File: src/rtl/pcs_descrambler_pkg.sv
// Shared definitions for the 64b/66b multi-lane descrambler.
// Holds the coded-block geometry, the descrambler tap positions for the
// 1 + x^39 + x^58 polynomial, the lane lock-state encoding and a helper
// that classifies a 2-bit sync header.
package pcs_descrambler_pkg;

    localparam int LEN_CODED_BLOCK = 66;
    localparam int LEN_SCRAMBLER   = 58;
    localparam int NB_SH           = 2;

    // State bit S[i] holds the scrambled bit received (58 - i) bits ago,
    // so S[19] is the x^39 tap and S[0] is the x^58 tap.
    localparam int TAP_HI = 19;
    localparam int TAP_LO = 0;

    typedef enum logic {
        LOCK_UNLOCKED = 1'b0,
        LOCK_LOCKED   = 1'b1
    } lock_state_t;

    // 01 and 10 are legal sync headers; 00 and 11 are not.
    function automatic logic sh_is_good(input logic [NB_SH-1:0] sh);
        return sh[1] ^ sh[0];
    endfunction

endpackage

File: src/rtl/descrambler_lane.sv
// One independent 64b/66b descrambler lane.
// Ports:
//   i_clock, i_reset      clock, synchronous active-high reset
//   i_enable              global clock enable (freezes every register when low)
//   i_valid, i_bypass     block strobe; bypass passes data through unscrambled
//   i_data, i_tag         coded block (header in the top 2 bits) and sideband tag
//   i_clear_err           clears the header-error counter
//   o_data, o_valid,
//   o_tag                 registered descrambled block, strobe and tag (1 cycle)
//   o_lock                lane lock indication
//   o_err_cnt             saturating count of blocks with an illegal header
module descrambler_lane #(
    parameter int                           LEN_CODED_BLOCK = pcs_descrambler_pkg::LEN_CODED_BLOCK,
    parameter int                           LEN_SCRAMBLER   = pcs_descrambler_pkg::LEN_SCRAMBLER,
    parameter logic [LEN_SCRAMBLER-1:0]     SEED            = '0,
    parameter int                           LOCK_BLOCKS     = 4,
    parameter int                           NB_ERR_CNT      = 16
) (
    input  logic                        i_clock,
    input  logic                        i_reset,
    input  logic                        i_enable,
    input  logic                        i_valid,
    input  logic                        i_bypass,
    input  logic [LEN_CODED_BLOCK-1:0]  i_data,
    input  logic                        i_tag,
    input  logic                        i_clear_err,
    output logic [LEN_CODED_BLOCK-1:0]  o_data,
    output logic                        o_valid,
    output logic                        o_tag,
    output logic                        o_lock,
    output logic [NB_ERR_CNT-1:0]       o_err_cnt
);
    import pcs_descrambler_pkg::*;

    localparam int LEN_PAYLOAD = LEN_CODED_BLOCK - NB_SH;
    localparam int CNT_W       = $clog2(LOCK_BLOCKS + 1);

    // Bit-serial self-synchronising descrambler unrolled over one payload,
    // MSB first. Returns {descrambled payload, next state}.
    function automatic logic [LEN_PAYLOAD+LEN_SCRAMBLER-1:0] descramble(
        input logic [LEN_PAYLOAD-1:0]   din,
        input logic [LEN_SCRAMBLER-1:0] st
    );
        logic [LEN_PAYLOAD-1:0]   dout;
        logic [LEN_SCRAMBLER-1:0] s;
        s    = st;
        dout = '0;
        for (int i = LEN_PAYLOAD - 1; i >= 0; i--) begin
            dout[i] = din[i] ^ s[TAP_HI] ^ s[TAP_LO];
            s       = {din[i], s[LEN_SCRAMBLER-1:1]};
        end
        return {dout, s};
    endfunction

    logic [LEN_SCRAMBLER-1:0]   state_q, state_d, state_adv;
    logic [LEN_PAYLOAD-1:0]     desc_payload;
    logic [LEN_CODED_BLOCK-1:0] data_q, data_d;
    logic                       valid_q, valid_d;
    logic                       tag_q, tag_d;
    lock_state_t                lock_q, lock_d;
    logic [CNT_W-1:0]           good_q, good_d;
    logic [NB_ERR_CNT-1:0]      err_q, err_d;

    logic [NB_SH-1:0] sh;
    logic             blk_active;
    logic             blk_good;
    logic             blk_bad;

    assign sh         = i_data[LEN_CODED_BLOCK-1 -: NB_SH];
    // Only enabled, valid, non-bypassed blocks touch the state, lock FSM and counter.
    assign blk_active = i_enable & i_valid & ~i_bypass;
    assign blk_good   = blk_active &  sh_is_good(sh);
    assign blk_bad    = blk_active & ~sh_is_good(sh);

    // Datapath and error counter next state
    always_comb begin
        {desc_payload, state_adv} = descramble(i_data[LEN_PAYLOAD-1:0], state_q);
        state_d = state_q;
        data_d  = data_q;
        valid_d = valid_q;
        tag_d   = tag_q;
        err_d   = err_q;
        if (i_enable) begin
            valid_d = i_valid;
            if (i_valid) begin
                tag_d = i_tag;
                if (i_bypass) begin
                    data_d = i_data;
                end else begin
                    data_d  = {sh, desc_payload};
                    state_d = state_adv;
                end
            end
            // Clear first, then count the current block.
            if (i_clear_err) begin
                err_d = blk_bad ? NB_ERR_CNT'(1) : '0;
            end else if (blk_bad && (err_q != '1)) begin
                err_d = err_q + NB_ERR_CNT'(1);
            end
        end
    end

    // Lock FSM next state
    always_comb begin
        lock_d = lock_q;
        good_d = good_q;
        case (lock_q)
            LOCK_UNLOCKED: begin
                if (blk_bad) begin
                    good_d = '0;
                end else if (blk_good) begin
                    if (good_q == CNT_W'(LOCK_BLOCKS - 1)) begin
                        lock_d = LOCK_LOCKED;
                        good_d = '0;
                    end else begin
                        good_d = good_q + CNT_W'(1);
                    end
                end
            end
            LOCK_LOCKED: begin
                if (blk_bad) begin
                    lock_d = LOCK_UNLOCKED;
                    good_d = '0;
                end
            end
            default: begin
                lock_d = LOCK_UNLOCKED;
                good_d = '0;
            end
        endcase
    end

    always_ff @(posedge i_clock) begin
        if (i_reset) begin
            state_q <= SEED;
            data_q  <= '0;
            valid_q <= 1'b0;
            tag_q   <= 1'b0;
            lock_q  <= LOCK_UNLOCKED;
            good_q  <= '0;
            err_q   <= '0;
        end else begin
            state_q <= state_d;
            data_q  <= data_d;
            valid_q <= valid_d;
            tag_q   <= tag_d;
            lock_q  <= lock_d;
            good_q  <= good_d;
            err_q   <= err_d;
        end
    end

    assign o_data    = data_q;
    assign o_valid   = valid_q;
    assign o_tag     = tag_q;
    assign o_lock    = (lock_q == LOCK_LOCKED);
    assign o_err_cnt = err_q;

endmodule

File: src/rtl/multi_lane_descrambler.sv
// Multi-lane 64b/66b descrambler: NB_LANES identical, fully independent lanes.
// Ports:
//   i_clock, i_reset      clock, synchronous active-high reset
//   i_enable              global clock enable
//   i_valid, i_bypass,
//   i_tag                 per-lane strobe, bypass and sideband tag
//   i_data                lane k at [k*LEN_CODED_BLOCK +: LEN_CODED_BLOCK]
//   i_clear_err           clears every lane's header-error counter
//   o_data, o_valid,
//   o_tag, o_lock         per-lane registered outputs, same packing as inputs
//   o_err_cnt             lane k at [k*NB_ERR_CNT +: NB_ERR_CNT]
module multi_lane_descrambler #(
    parameter int                       NB_LANES        = 4,
    parameter int                       LEN_CODED_BLOCK = pcs_descrambler_pkg::LEN_CODED_BLOCK,
    parameter int                       LEN_SCRAMBLER   = pcs_descrambler_pkg::LEN_SCRAMBLER,
    parameter logic [LEN_SCRAMBLER-1:0] SEED            = '0,
    parameter int                       LOCK_BLOCKS     = 4,
    parameter int                       NB_ERR_CNT      = 16
) (
    input  logic                                 i_clock,
    input  logic                                 i_reset,
    input  logic                                 i_enable,
    input  logic [NB_LANES-1:0]                  i_valid,
    input  logic [NB_LANES-1:0]                  i_bypass,
    input  logic [NB_LANES*LEN_CODED_BLOCK-1:0]  i_data,
    input  logic [NB_LANES-1:0]                  i_tag,
    input  logic                                 i_clear_err,
    output logic [NB_LANES*LEN_CODED_BLOCK-1:0]  o_data,
    output logic [NB_LANES-1:0]                  o_valid,
    output logic [NB_LANES-1:0]                  o_tag,
    output logic [NB_LANES-1:0]                  o_lock,
    output logic [NB_LANES*NB_ERR_CNT-1:0]       o_err_cnt
);
    import pcs_descrambler_pkg::*;

    for (genvar k = 0; k < NB_LANES; k++) begin : g_lane
        descrambler_lane #(
            .LEN_CODED_BLOCK (LEN_CODED_BLOCK),
            .LEN_SCRAMBLER   (LEN_SCRAMBLER),
            .SEED            (SEED),
            .LOCK_BLOCKS     (LOCK_BLOCKS),
            .NB_ERR_CNT      (NB_ERR_CNT)
        ) u_lane (
            .i_clock     (i_clock),
            .i_reset     (i_reset),
            .i_enable    (i_enable),
            .i_valid     (i_valid[k]),
            .i_bypass    (i_bypass[k]),
            .i_data      (i_data[k*LEN_CODED_BLOCK +: LEN_CODED_BLOCK]),
            .i_tag       (i_tag[k]),
            .i_clear_err (i_clear_err),
            .o_data      (o_data[k*LEN_CODED_BLOCK +: LEN_CODED_BLOCK]),
            .o_valid     (o_valid[k]),
            .o_tag       (o_tag[k]),
            .o_lock      (o_lock[k]),
            .o_err_cnt   (o_err_cnt[k*NB_ERR_CNT +: NB_ERR_CNT])
        );
    end

endmodule

File: config.mk
export PLATFORM = asap7
export DESIGN_NAME = multi_lane_descrambler
export DESIGN_NICKNAME = d
export VERILOG_FILES = /design/src/rtl/pcs_descrambler_pkg.sv /design/src/rtl/descrambler_lane.sv /design/src/rtl/multi_lane_descrambler.sv
export SDC_FILE = /design/constraint.sdc
export NUM_CORES = 1
export LEC_CHECK = 0
export BUFFER_PORTS_ARGS = -buffer_cell BUFx2_ASAP7_75t_R
export CAP_MARGIN = 20
export CORE_UTILIZATION = 30
export CORNER = WC
export CTS_CLUSTER_DIAMETER = 10
export DETAILED_ROUTE_END_ITERATION = 16
export MAX_ROUTING_LAYER = M5
export SYNTH_ARGS = -nofsm -noshare
export SYNTH_HDL_FRONTEND = slang
export SYNTH_SLANG_ARGS = --single-unit
File: constraint.sdc
# times in ps, capacitances in fF
create_clock -name i_clock -period 1430 [get_ports i_clock]
set_input_delay 286 -clock i_clock [delete_from_list [all_inputs] [get_ports i_clock]]
set_output_delay 286 -clock i_clock [all_outputs]
set_load 0.5 [all_outputs]
==> results of run 1 <==
==> power by group <==
group	switching, mW	leakage, nW	internal (mW)	total (mW)
logic	0.0764	4200	0.102	0.182
clock network	0.166	386	0.187	0.353
registers	0.0192	1570	0.408	0.429
==> cell families after synthesis <==
| family | count (synthesis) | synth area share [%] |
|---|---|---|
| buf+inv | 1133 | 14.80 |
| compound gates | 658 | 15.63 |
| simple gates | 957 | 17.41 |
| xor+xnor | 519 | 17.12 |
| flops | 584 | 35.03 |
==> worst max-delay path by stage <==
| stage | to | cells after the start |
|---|---|---|
| finish | g_lane[0].u_lane.state_q[47] | 6 |
| global route | g_lane[0].u_lane.state_q[47] | 7 |
| detailed placement | g_lane[0].u_lane.state_q[56] | 6 |
| floorplan | g_lane[0].u_lane.o_err_cnt[13] | 10 |
| global placement | g_lane[0].u_lane.state_q[51] | 6 |
| CTS | g_lane[0].u_lane.state_q[56] | 7 |
==> state kept, by name, summed over array words and instances, names as in the netlist <==
| register | cells |
|---|---|
| g_lane.u_lane.o_data | 264 |
| g_lane.u_lane.o_valid | 4 |
| g_lane.u_lane.o_lock | 4 |
| g_lane.u_lane.state_q | 232 |
| g_lane.u_lane.good_q | 12 |
| g_lane.u_lane.o_err_cnt | 64 |
| g_lane.u_lane.o_tag | 4 |
==> metrics by stage <==
step                setup slack [ps]  std cells  total power [mW]  hold WS, ps  instance area, sq um
global route                   692.8       4189            0.9901        89.20                 511.1
CTS                            725.2       4188            0.9691        85.94                 510.7
floorplan                      720.7       3851            0.5934        80.68                 486.1
global placement               572.1       4113            0.6226        84.80                 489.8
detailed placement             563.6       4113            0.6227        85.96                 489.8
finish                         691.3       4189            0.9640        84.53                 511.1
==> layout make-up <==
class | count | area (sq um)
fillers | 7280 | 1094
multi-input cells | 2134 | 243.9
flip-flops and latches | 584 | 170.3
repair buffers | 654 | 48.77
inverters | 371 | 16.45
clock buffers | 57 | 15.12
well taps | 371 | 10.82
clock inverters | 18 | 5.788
==> cells in the mapped netlist (all sizes together) <==
cell type / number
AO221: 5
NOR2: 25
AO32: 25
OR5: 7
BUF: 762
OAI21: 24
OR2: 19
AO21: 34
NAND3: 1
AND3: 38
NOR3: 1
OR4: 29
AND5: 2
AND2: 26
INV: 371
XNOR2: 339
OR3: 35
OA21: 30
AOI21: 24
AO33: 1
NAND2: 769
OA211: 505
XOR2: 180
OA221: 1
AOI211: 2
AOI221: 1
DFFHQN: 584
OAI22: 6
AND4: 5
==> layer usage <==
layer | wire length, um | vias up | part of all wire, % | track usage [%]
M1 | - | 11730 | - | -
M2 | 5240 | 17160 | 40 | 19.54
M3 | 5779 | 1762 | 45 | 15.57
M4 | 1312 | 410 | 10 | 3.235
M5 | 635 | 0 | 4.9 | 2.668
M6 | 0 | 0 | 0 | -
M7 | 0 | - | 0 | -
==> metrics.txt, run 1 <==
# TYPE chip_impl_metric gauge
chip_impl_metric{name="cts.reportedPaths.clkPinSlew",unit="ps"} 21
chip_impl_info{name="timing.critical_path.from_type",value="input pin"} 1
chip_impl_info{name="post_synth_main_area_contributors",value="DFFHQNx1 35%, NAND2x1 14%, OA211x2 12%, BUFx2 11%, XNOR2x2 11%"} 1
chip_impl_metric{name="power_leakage",unit="nW"} 6156
chip_impl_metric{name="wl_per_cell",unit="um"} 3.095
chip_impl_metric{name="cts_max_path_buffers",unit=""} 3
chip_impl_metric{name="min_path_cells",unit=""} 1
chip_impl_metric{name="synth-seq-area-share",unit="%"} 35.03
chip_impl_metric{name="cts.repair_timing.setup_buffer_count",unit=""} 0
chip_impl_info{name="critical_path.most_common_cell",value="BUFx2"} 1
chip_impl_info{name="most_common_library_cell_in_the_layout_ignoring_fill_and_taps",value="NAND2x1"} 1
chip_impl_metric{name="globalRouteOverflowTotal",unit=""} 0
chip_impl_metric{name="vias_after_detailed_routing",unit=""} 31070
chip_impl_metric{name="critical_path_arrival",unit="ps"} 852
chip_impl_metric{name="synthesis.instances",unit=""} 3851
chip_impl_metric{name="gpl.final_weighted_congestion",unit=""} 0.6543
chip_impl_metric{name="design.final.nets",unit=""} 4067
chip_impl_metric{name="netlist_area",unit="sq um"} 486.1
chip_impl_metric{name="worst-r2r-cell-count",unit=""} 6
chip_impl_metric{name="wire_length_of_the_first_global_routing_pass",unit="um"} 18160
chip_impl_metric{name="drt-vias-per-instance",unit=""} 7.416
chip_impl_metric{name="design.core.area",unit="sq mm"} 0.001605
chip_impl_info{name="critical_path.cell_chain",value="BUFx2 > BUFx2 > AND2x2 > NAND2x1 > BUFx5 > OA211x2"} 1
chip_impl_metric{name="clock_latency",unit="ps"} 154
chip_impl_metric{name="floorplan.io_pins",unit=""} 620
chip_impl_info{name="worst_path_max_delay_cell",value="BUFx5"} 1
chip_impl_metric{name="detail-route-antenna-nets",unit=""} 0
chip_impl_metric{name="mappedNetlistNets",unit=""} 4131
chip_impl_metric{name="peak_fanout_along_the_critical_path",unit=""} 84
chip_impl_metric{name="finalCriticalPeriod",unit="ps"} 738.7
chip_impl_metric{name="gr-usage-all-layers",unit="%"} 10.86
chip_impl_metric{name="ctsHoldBuffers",unit=""} 0
chip_impl_metric{name="r2r_slack",unit="ps"} 782
chip_impl_metric{name="synthDominantCellAreaShare",unit="%"} 35.03
chip_impl_metric{name="initial_core_util",unit="%"} 30.28
chip_impl_info{name="clk_root_buffer_cell",value="BUFx8"} 1
chip_impl_info{name="setup.worst_path.start",value="i_enable"} 1
chip_impl_metric{name="chipHeight",unit="um"} 42.25
chip_impl_metric{name="dpl.hpwl",unit="um"} 10010
chip_impl_metric{name="max_clock_freq",unit="MHz"} 1354
chip_impl_metric{name="pwr_density_cell",unit="mW/mm^2"} 1886
chip_impl_metric{name="delay_of_the_slowest_cell_on_the_worst_path",unit="ps"} 140
chip_impl_metric{name="fin_util",unit="%"} 31.84
chip_impl_metric{name="max_slew.worst_pin.slew",unit="ps"} 284.4
chip_impl_metric{name="ctsHtreeMaxLevel",unit=""} 2
chip_impl_metric{name="worst_clock_skew",unit="ps"} 22.97
chip_impl_metric{name="grt_pass1_vias",unit=""} 27830
chip_impl_metric{name="buffer_ports.inserted",unit=""} 619
chip_impl_metric{name="power.ir.vdd_worst",unit="V"} 0.0008171
chip_impl_metric{name="finalHoldViolations",unit=""} 0
chip_impl_metric{name="area.growth.synth_to_final",unit="%"} 5.147
chip_impl_info{name="clock_tree_from_tritoncts",value="built"} 1
chip_impl_metric{name="required",unit="ps"} 1543
chip_impl_metric{name="cts_made_buffers",unit=""} 42
chip_impl_info{name="hold_path_startpoint",value="g_lane[3].u_lane.o_err_cnt[15]"} 1
chip_impl_metric{name="die_w",unit="um"} 42.25
chip_impl_info{name="grt_setup_unrepaired",value="false"} 1
chip_impl_info{name="setup_crit_end_kind",value="flip-flop"} 1
chip_impl_info{name="commonest_cells_after_routing_fill_and_taps_aside",value="769 x NAND2x1, 638 x BUFx2, 584 x DFFHQNx1, 505 x OA211x2, 365 x INVx1"} 1
chip_impl_metric{name="totalNegativeSetupSlack",unit="ps"} 0
chip_impl_metric{name="clock-sinks",unit=""} 584
chip_impl_metric{name="slew-limit-headroom",unit="%"} 11.14
chip_impl_metric{name="worstPathBufferInverterCount",unit=""} 3
chip_impl_metric{name="postSynthRegisterBits",unit=""} 584
chip_impl_metric{name="drv_cap",unit=""} 0
chip_impl_metric{name="dieArea",unit="sq mm"} 0.001785
chip_impl_info{name="r2r_start",value="g_lane[1].u_lane.o_err_cnt[0]"} 1
chip_impl_info{name="min_delay_worst_endpoint",value="g_lane[3].u_lane.o_err_cnt[15]"} 1
chip_impl_metric{name="synth.yosys.warnings",unit=""} 1
chip_impl_metric{name="postSynthAreaPerCell",unit="sq um"} 0.1262
chip_impl_metric{name="layout_worst_path_cycle_share",unit="%"} 51.66
chip_impl_info{name="yosysTopAreaCell",value="DFFHQNx1"} 1
chip_impl_metric{name="cts_resized",unit=""} 0
chip_impl_metric{name="synth_cell_type_count",unit=""} 32
chip_impl_metric{name="post_route_cells_drive_above_1_share",unit="%"} 48.11
chip_impl_metric{name="pin_count_of_the_biggest_net_entering_global_routing",unit=""} 124
chip_impl_metric{name="report.final.setup_viol",unit=""} 0
chip_impl_metric{name="antenna_cells",unit=""} 0
chip_impl_info{name="min_path_type",value="flip-flop to flip-flop"} 1
chip_impl_metric{name="drt_iter0_markers",unit=""} 757
chip_impl_metric{name="firstDrtPassIters",unit=""} 4
chip_impl_metric{name="rows",unit=""} 148
chip_impl_info{name="critical_path_class",value="input pin to flip-flop"} 1
chip_impl_info{name="r2r-end",value="g_lane[1].u_lane.o_err_cnt[8]"} 1
chip_impl_info{name="status",value="complete, no violations"} 1
chip_impl_metric{name="totalWireLength",unit="um"} 12970
chip_impl_info{name="critical-path-top-delay-family",value="buffers and inverters"} 1
chip_impl_metric{name="post-route-drc-count",unit=""} 0
chip_impl_metric{name="finalMaxSlewViolations",unit=""} 0
Note: power is estimated with default switching activity, not from simulation.
==> run 2, diff against run 1 <==
==> constraint.sdc (replaced) <==
# times in ps, capacitances in fF
create_clock -name i_clock -period 680 [get_ports i_clock]
set_input_delay 136 -clock i_clock [delete_from_list [all_inputs] [get_ports i_clock]]
set_output_delay 136 -clock i_clock [all_outputs]
set_load 0.5 [all_outputs]
==> metrics.txt, run 2 (synthesized netlist as in run 1, its figures left out) <==
# TYPE chip_impl_metric gauge
chip_impl_metric{name="drv_cap",unit=""} 0
chip_impl_metric{name="cts.repair_timing.setup_buffer_count",unit=""} 0
chip_impl_metric{name="floorplan.io_pins",unit=""} 620
chip_impl_metric{name="totalNegativeSetupSlack",unit="ps"} 0
chip_impl_metric{name="totalWireLength",unit="um"} 12990
chip_impl_metric{name="layout_worst_path_cycle_share",unit="%"} 87.43
chip_impl_metric{name="post-route-drc-count",unit=""} 0
chip_impl_metric{name="grt_pass1_vias",unit=""} 27620
chip_impl_metric{name="drt_iter0_markers",unit=""} 616
chip_impl_metric{name="cts_resized",unit=""} 0
chip_impl_metric{name="worst-r2r-cell-count",unit=""} 6
chip_impl_metric{name="wire_length_of_the_first_global_routing_pass",unit="um"} 18190
chip_impl_metric{name="rows",unit=""} 148
chip_impl_metric{name="detail-route-antenna-nets",unit=""} 0
chip_impl_metric{name="worst_clock_skew",unit="ps"} 17.64
chip_impl_info{name="status",value="complete, no violations"} 1
chip_impl_metric{name="max_clock_freq",unit="MHz"} 1682
chip_impl_metric{name="initial_core_util",unit="%"} 30.28
chip_impl_metric{name="wl_per_cell",unit="um"} 3.083
chip_impl_info{name="critical_path_class",value="flip-flop to flip-flop"} 1
chip_impl_metric{name="clock-sinks",unit=""} 584
chip_impl_metric{name="buffer_ports.inserted",unit=""} 619
chip_impl_metric{name="r2r_slack",unit="ps"} 85
chip_impl_metric{name="finalMaxSlewViolations",unit=""} 0
chip_impl_metric{name="design.final.nets",unit=""} 4094
chip_impl_metric{name="report.final.setup_viol",unit=""} 0
chip_impl_metric{name="slew-limit-headroom",unit="%"} 24.32
chip_impl_metric{name="area.growth.synth_to_final",unit="%"} 5.540
chip_impl_metric{name="post_route_cells_drive_above_1_share",unit="%"} 48.47
chip_impl_info{name="clock_tree_from_tritoncts",value="built"} 1
chip_impl_metric{name="dieArea",unit="sq mm"} 0.001785
chip_impl_metric{name="peak_fanout_along_the_critical_path",unit=""} 16
chip_impl_info{name="r2r_start",value="g_lane[1].u_lane.o_err_cnt[0]"} 1
chip_impl_metric{name="fin_util",unit="%"} 31.95
chip_impl_metric{name="power.ir.vdd_worst",unit="V"} 0.001857
chip_impl_metric{name="die_w",unit="um"} 42.25
chip_impl_info{name="min_delay_worst_endpoint",value="g_lane[0].u_lane.state_q[52]"} 1
chip_impl_metric{name="globalRouteOverflowTotal",unit=""} 0
chip_impl_info{name="timing.critical_path.from_type",value="flip-flop"} 1
chip_impl_metric{name="dpl.hpwl",unit="um"} 10170
chip_impl_metric{name="post_place_instance_area",unit="sq um"} 492.3
chip_impl_metric{name="max_slew.worst_pin.slew",unit="ps"} 242.2
chip_impl_metric{name="ctsHtreeMaxLevel",unit=""} 2
chip_impl_metric{name="gpl.final_weighted_congestion",unit=""} 0.6322
chip_impl_metric{name="post-route-cell-area",unit="sq um"} 513.0
chip_impl_metric{name="chipHeight",unit="um"} 42.25
chip_impl_metric{name="clock_latency",unit="ps"} 148
chip_impl_info{name="min_path_type",value="input pin to flip-flop"} 1
chip_impl_metric{name="finalCriticalPeriod",unit="ps"} 594.6
chip_impl_metric{name="pwr_density_cell",unit="mW/mm^2"} 3915
chip_impl_metric{name="ctsHoldBuffers",unit=""} 0
chip_impl_metric{name="pin_count_of_the_biggest_net_entering_global_routing",unit=""} 91
chip_impl_metric{name="antenna_cells",unit=""} 0
chip_impl_metric{name="required",unit="ps"} 810
chip_impl_metric{name="min_path_cells",unit=""} 2
chip_impl_info{name="hold_path_startpoint",value="i_data[5]"} 1
chip_impl_metric{name="fillers",unit=""} 7131
chip_impl_metric{name="gr-usage-all-layers",unit="%"} 10.92
chip_impl_metric{name="critical_path_arrival",unit="ps"} 725
chip_impl_metric{name="drt-vias-per-instance",unit=""} 7.368
chip_impl_info{name="setup_crit_end_kind",value="flip-flop"} 1
chip_impl_metric{name="power_leakage",unit="nW"} 6185
chip_impl_metric{name="largest_register_ff_count",unit=""} 264
chip_impl_metric{name="design.core.area",unit="sq mm"} 0.001605
chip_impl_metric{name="cts_max_path_buffers",unit=""} 3
chip_impl_metric{name="finalHoldViolations",unit=""} 0
chip_impl_metric{name="cts_made_buffers",unit=""} 43
chip_impl_metric{name="vias_after_detailed_routing",unit=""} 31060
chip_impl_info{name="commonest_cells_after_routing_fill_and_taps_aside",value="769 x NAND2x1, 645 x BUFx2, 584 x DFFHQNx1, 505 x OA211x2, 365 x INVx1"} 1
chip_impl_info{name="clk_root_buffer_cell",value="BUFx8"} 1
chip_impl_info{name="r2r-end",value="g_lane[1].u_lane.o_err_cnt[0]"} 1
chip_impl_metric{name="cts.reportedPaths.clkPinSlew",unit="ps"} 23
chip_impl_info{name="grt_setup_unrepaired",value="false"} 1
chip_impl_metric{name="firstDrtPassIters",unit=""} 5
chip_impl_info{name="most_common_library_cell_in_the_layout_ignoring_fill_and_taps",value="NAND2x1"} 1
## run 2: area by class of cell
class / count / area, sq um / area share, %
Tap cell: 371 / 10.82 / 2.109
Inverter: 371 / 16.45 / 3.206
Timing Repair Buffer: 680 / 50.91 / 9.924
Multi-Input combinational cell: 2134 / 243.9 / 47.54
Sequential cell: 584 / 170.3 / 33.19
Clock inverter: 22 / 5.992 / 1.168
Clock buffer: 53 / 14.68 / 2.862
## run 2: worst max path at each step
stage	end	slack, ps	start	depth (start not counted)
after global placement	g_lane[0].u_lane.o_err_cnt[10]	55	i_enable	8
after global routing	g_lane[1].u_lane.o_err_cnt[8]	70	g_lane[1].u_lane.o_err_cnt[0]	6
after detailed placement	g_lane[0].u_lane.o_err_cnt[10]	53	i_enable	8
final	g_lane[1].u_lane.o_err_cnt[0]	85	g_lane[1].u_lane.o_err_cnt[0]	6
after CTS	g_lane[1].u_lane.o_err_cnt[8]	89	g_lane[1].u_lane.o_err_cnt[0]	6
after floorplan	g_lane[1].u_lane.o_err_cnt[0]	111	g_lane[1].u_lane.o_err_cnt[0]	8
## run 2: critical path: stages, from the launching register on
cell and delay (ps):
DFFHQNx1 100, OR3x2 79, OR5x1 84, OR5x1 104
OAI21x1 110, OA21x2 68, OA21x2 32
## run 2: per-layer routing
metal  track usage [%]  wire [um]  up-vias  part of all wire, %
M5               2.816        687        0                  5.3
M7                   -          0        -                    0
M3               15.31       5699     1711                   44
M4               3.381       1327      411                   10
M2               19.84       5279    17150                   41
M1                   -          -    11780                    -
M6                   -          0        0                    0
## run 2: metrics by stage
| step | hold slack (ps) | power [mW] | std cells | setup WS, ps |
|---|---|---|---|---|
| 2_1_floorplan | 80.68 | 1.241 | 3851 | 111.5 |
| 3_3_place_gp | 83.61 | 1.304 | 4140 | 55.11 |
| 3_5_place_dp | 84.74 | 1.304 | 4140 | 53.13 |
| 4_1_cts | 18.70 | 2.020 | 4215 | 89.20 |
| 5_1_grt | 20.99 | 2.063 | 4215 | 69.98 |
| 6_report | 39.39 | 2.008 | 4215 | 85.45 |
## run 2: power by group
part	internal (mW)	switching, mW	total, mW	leakage [nW]
Combinational	0.214	0.161	0.379	4240
Sequential	0.859	0.0406	0.901	1570
Clock	0.383	0.346	0.729	377
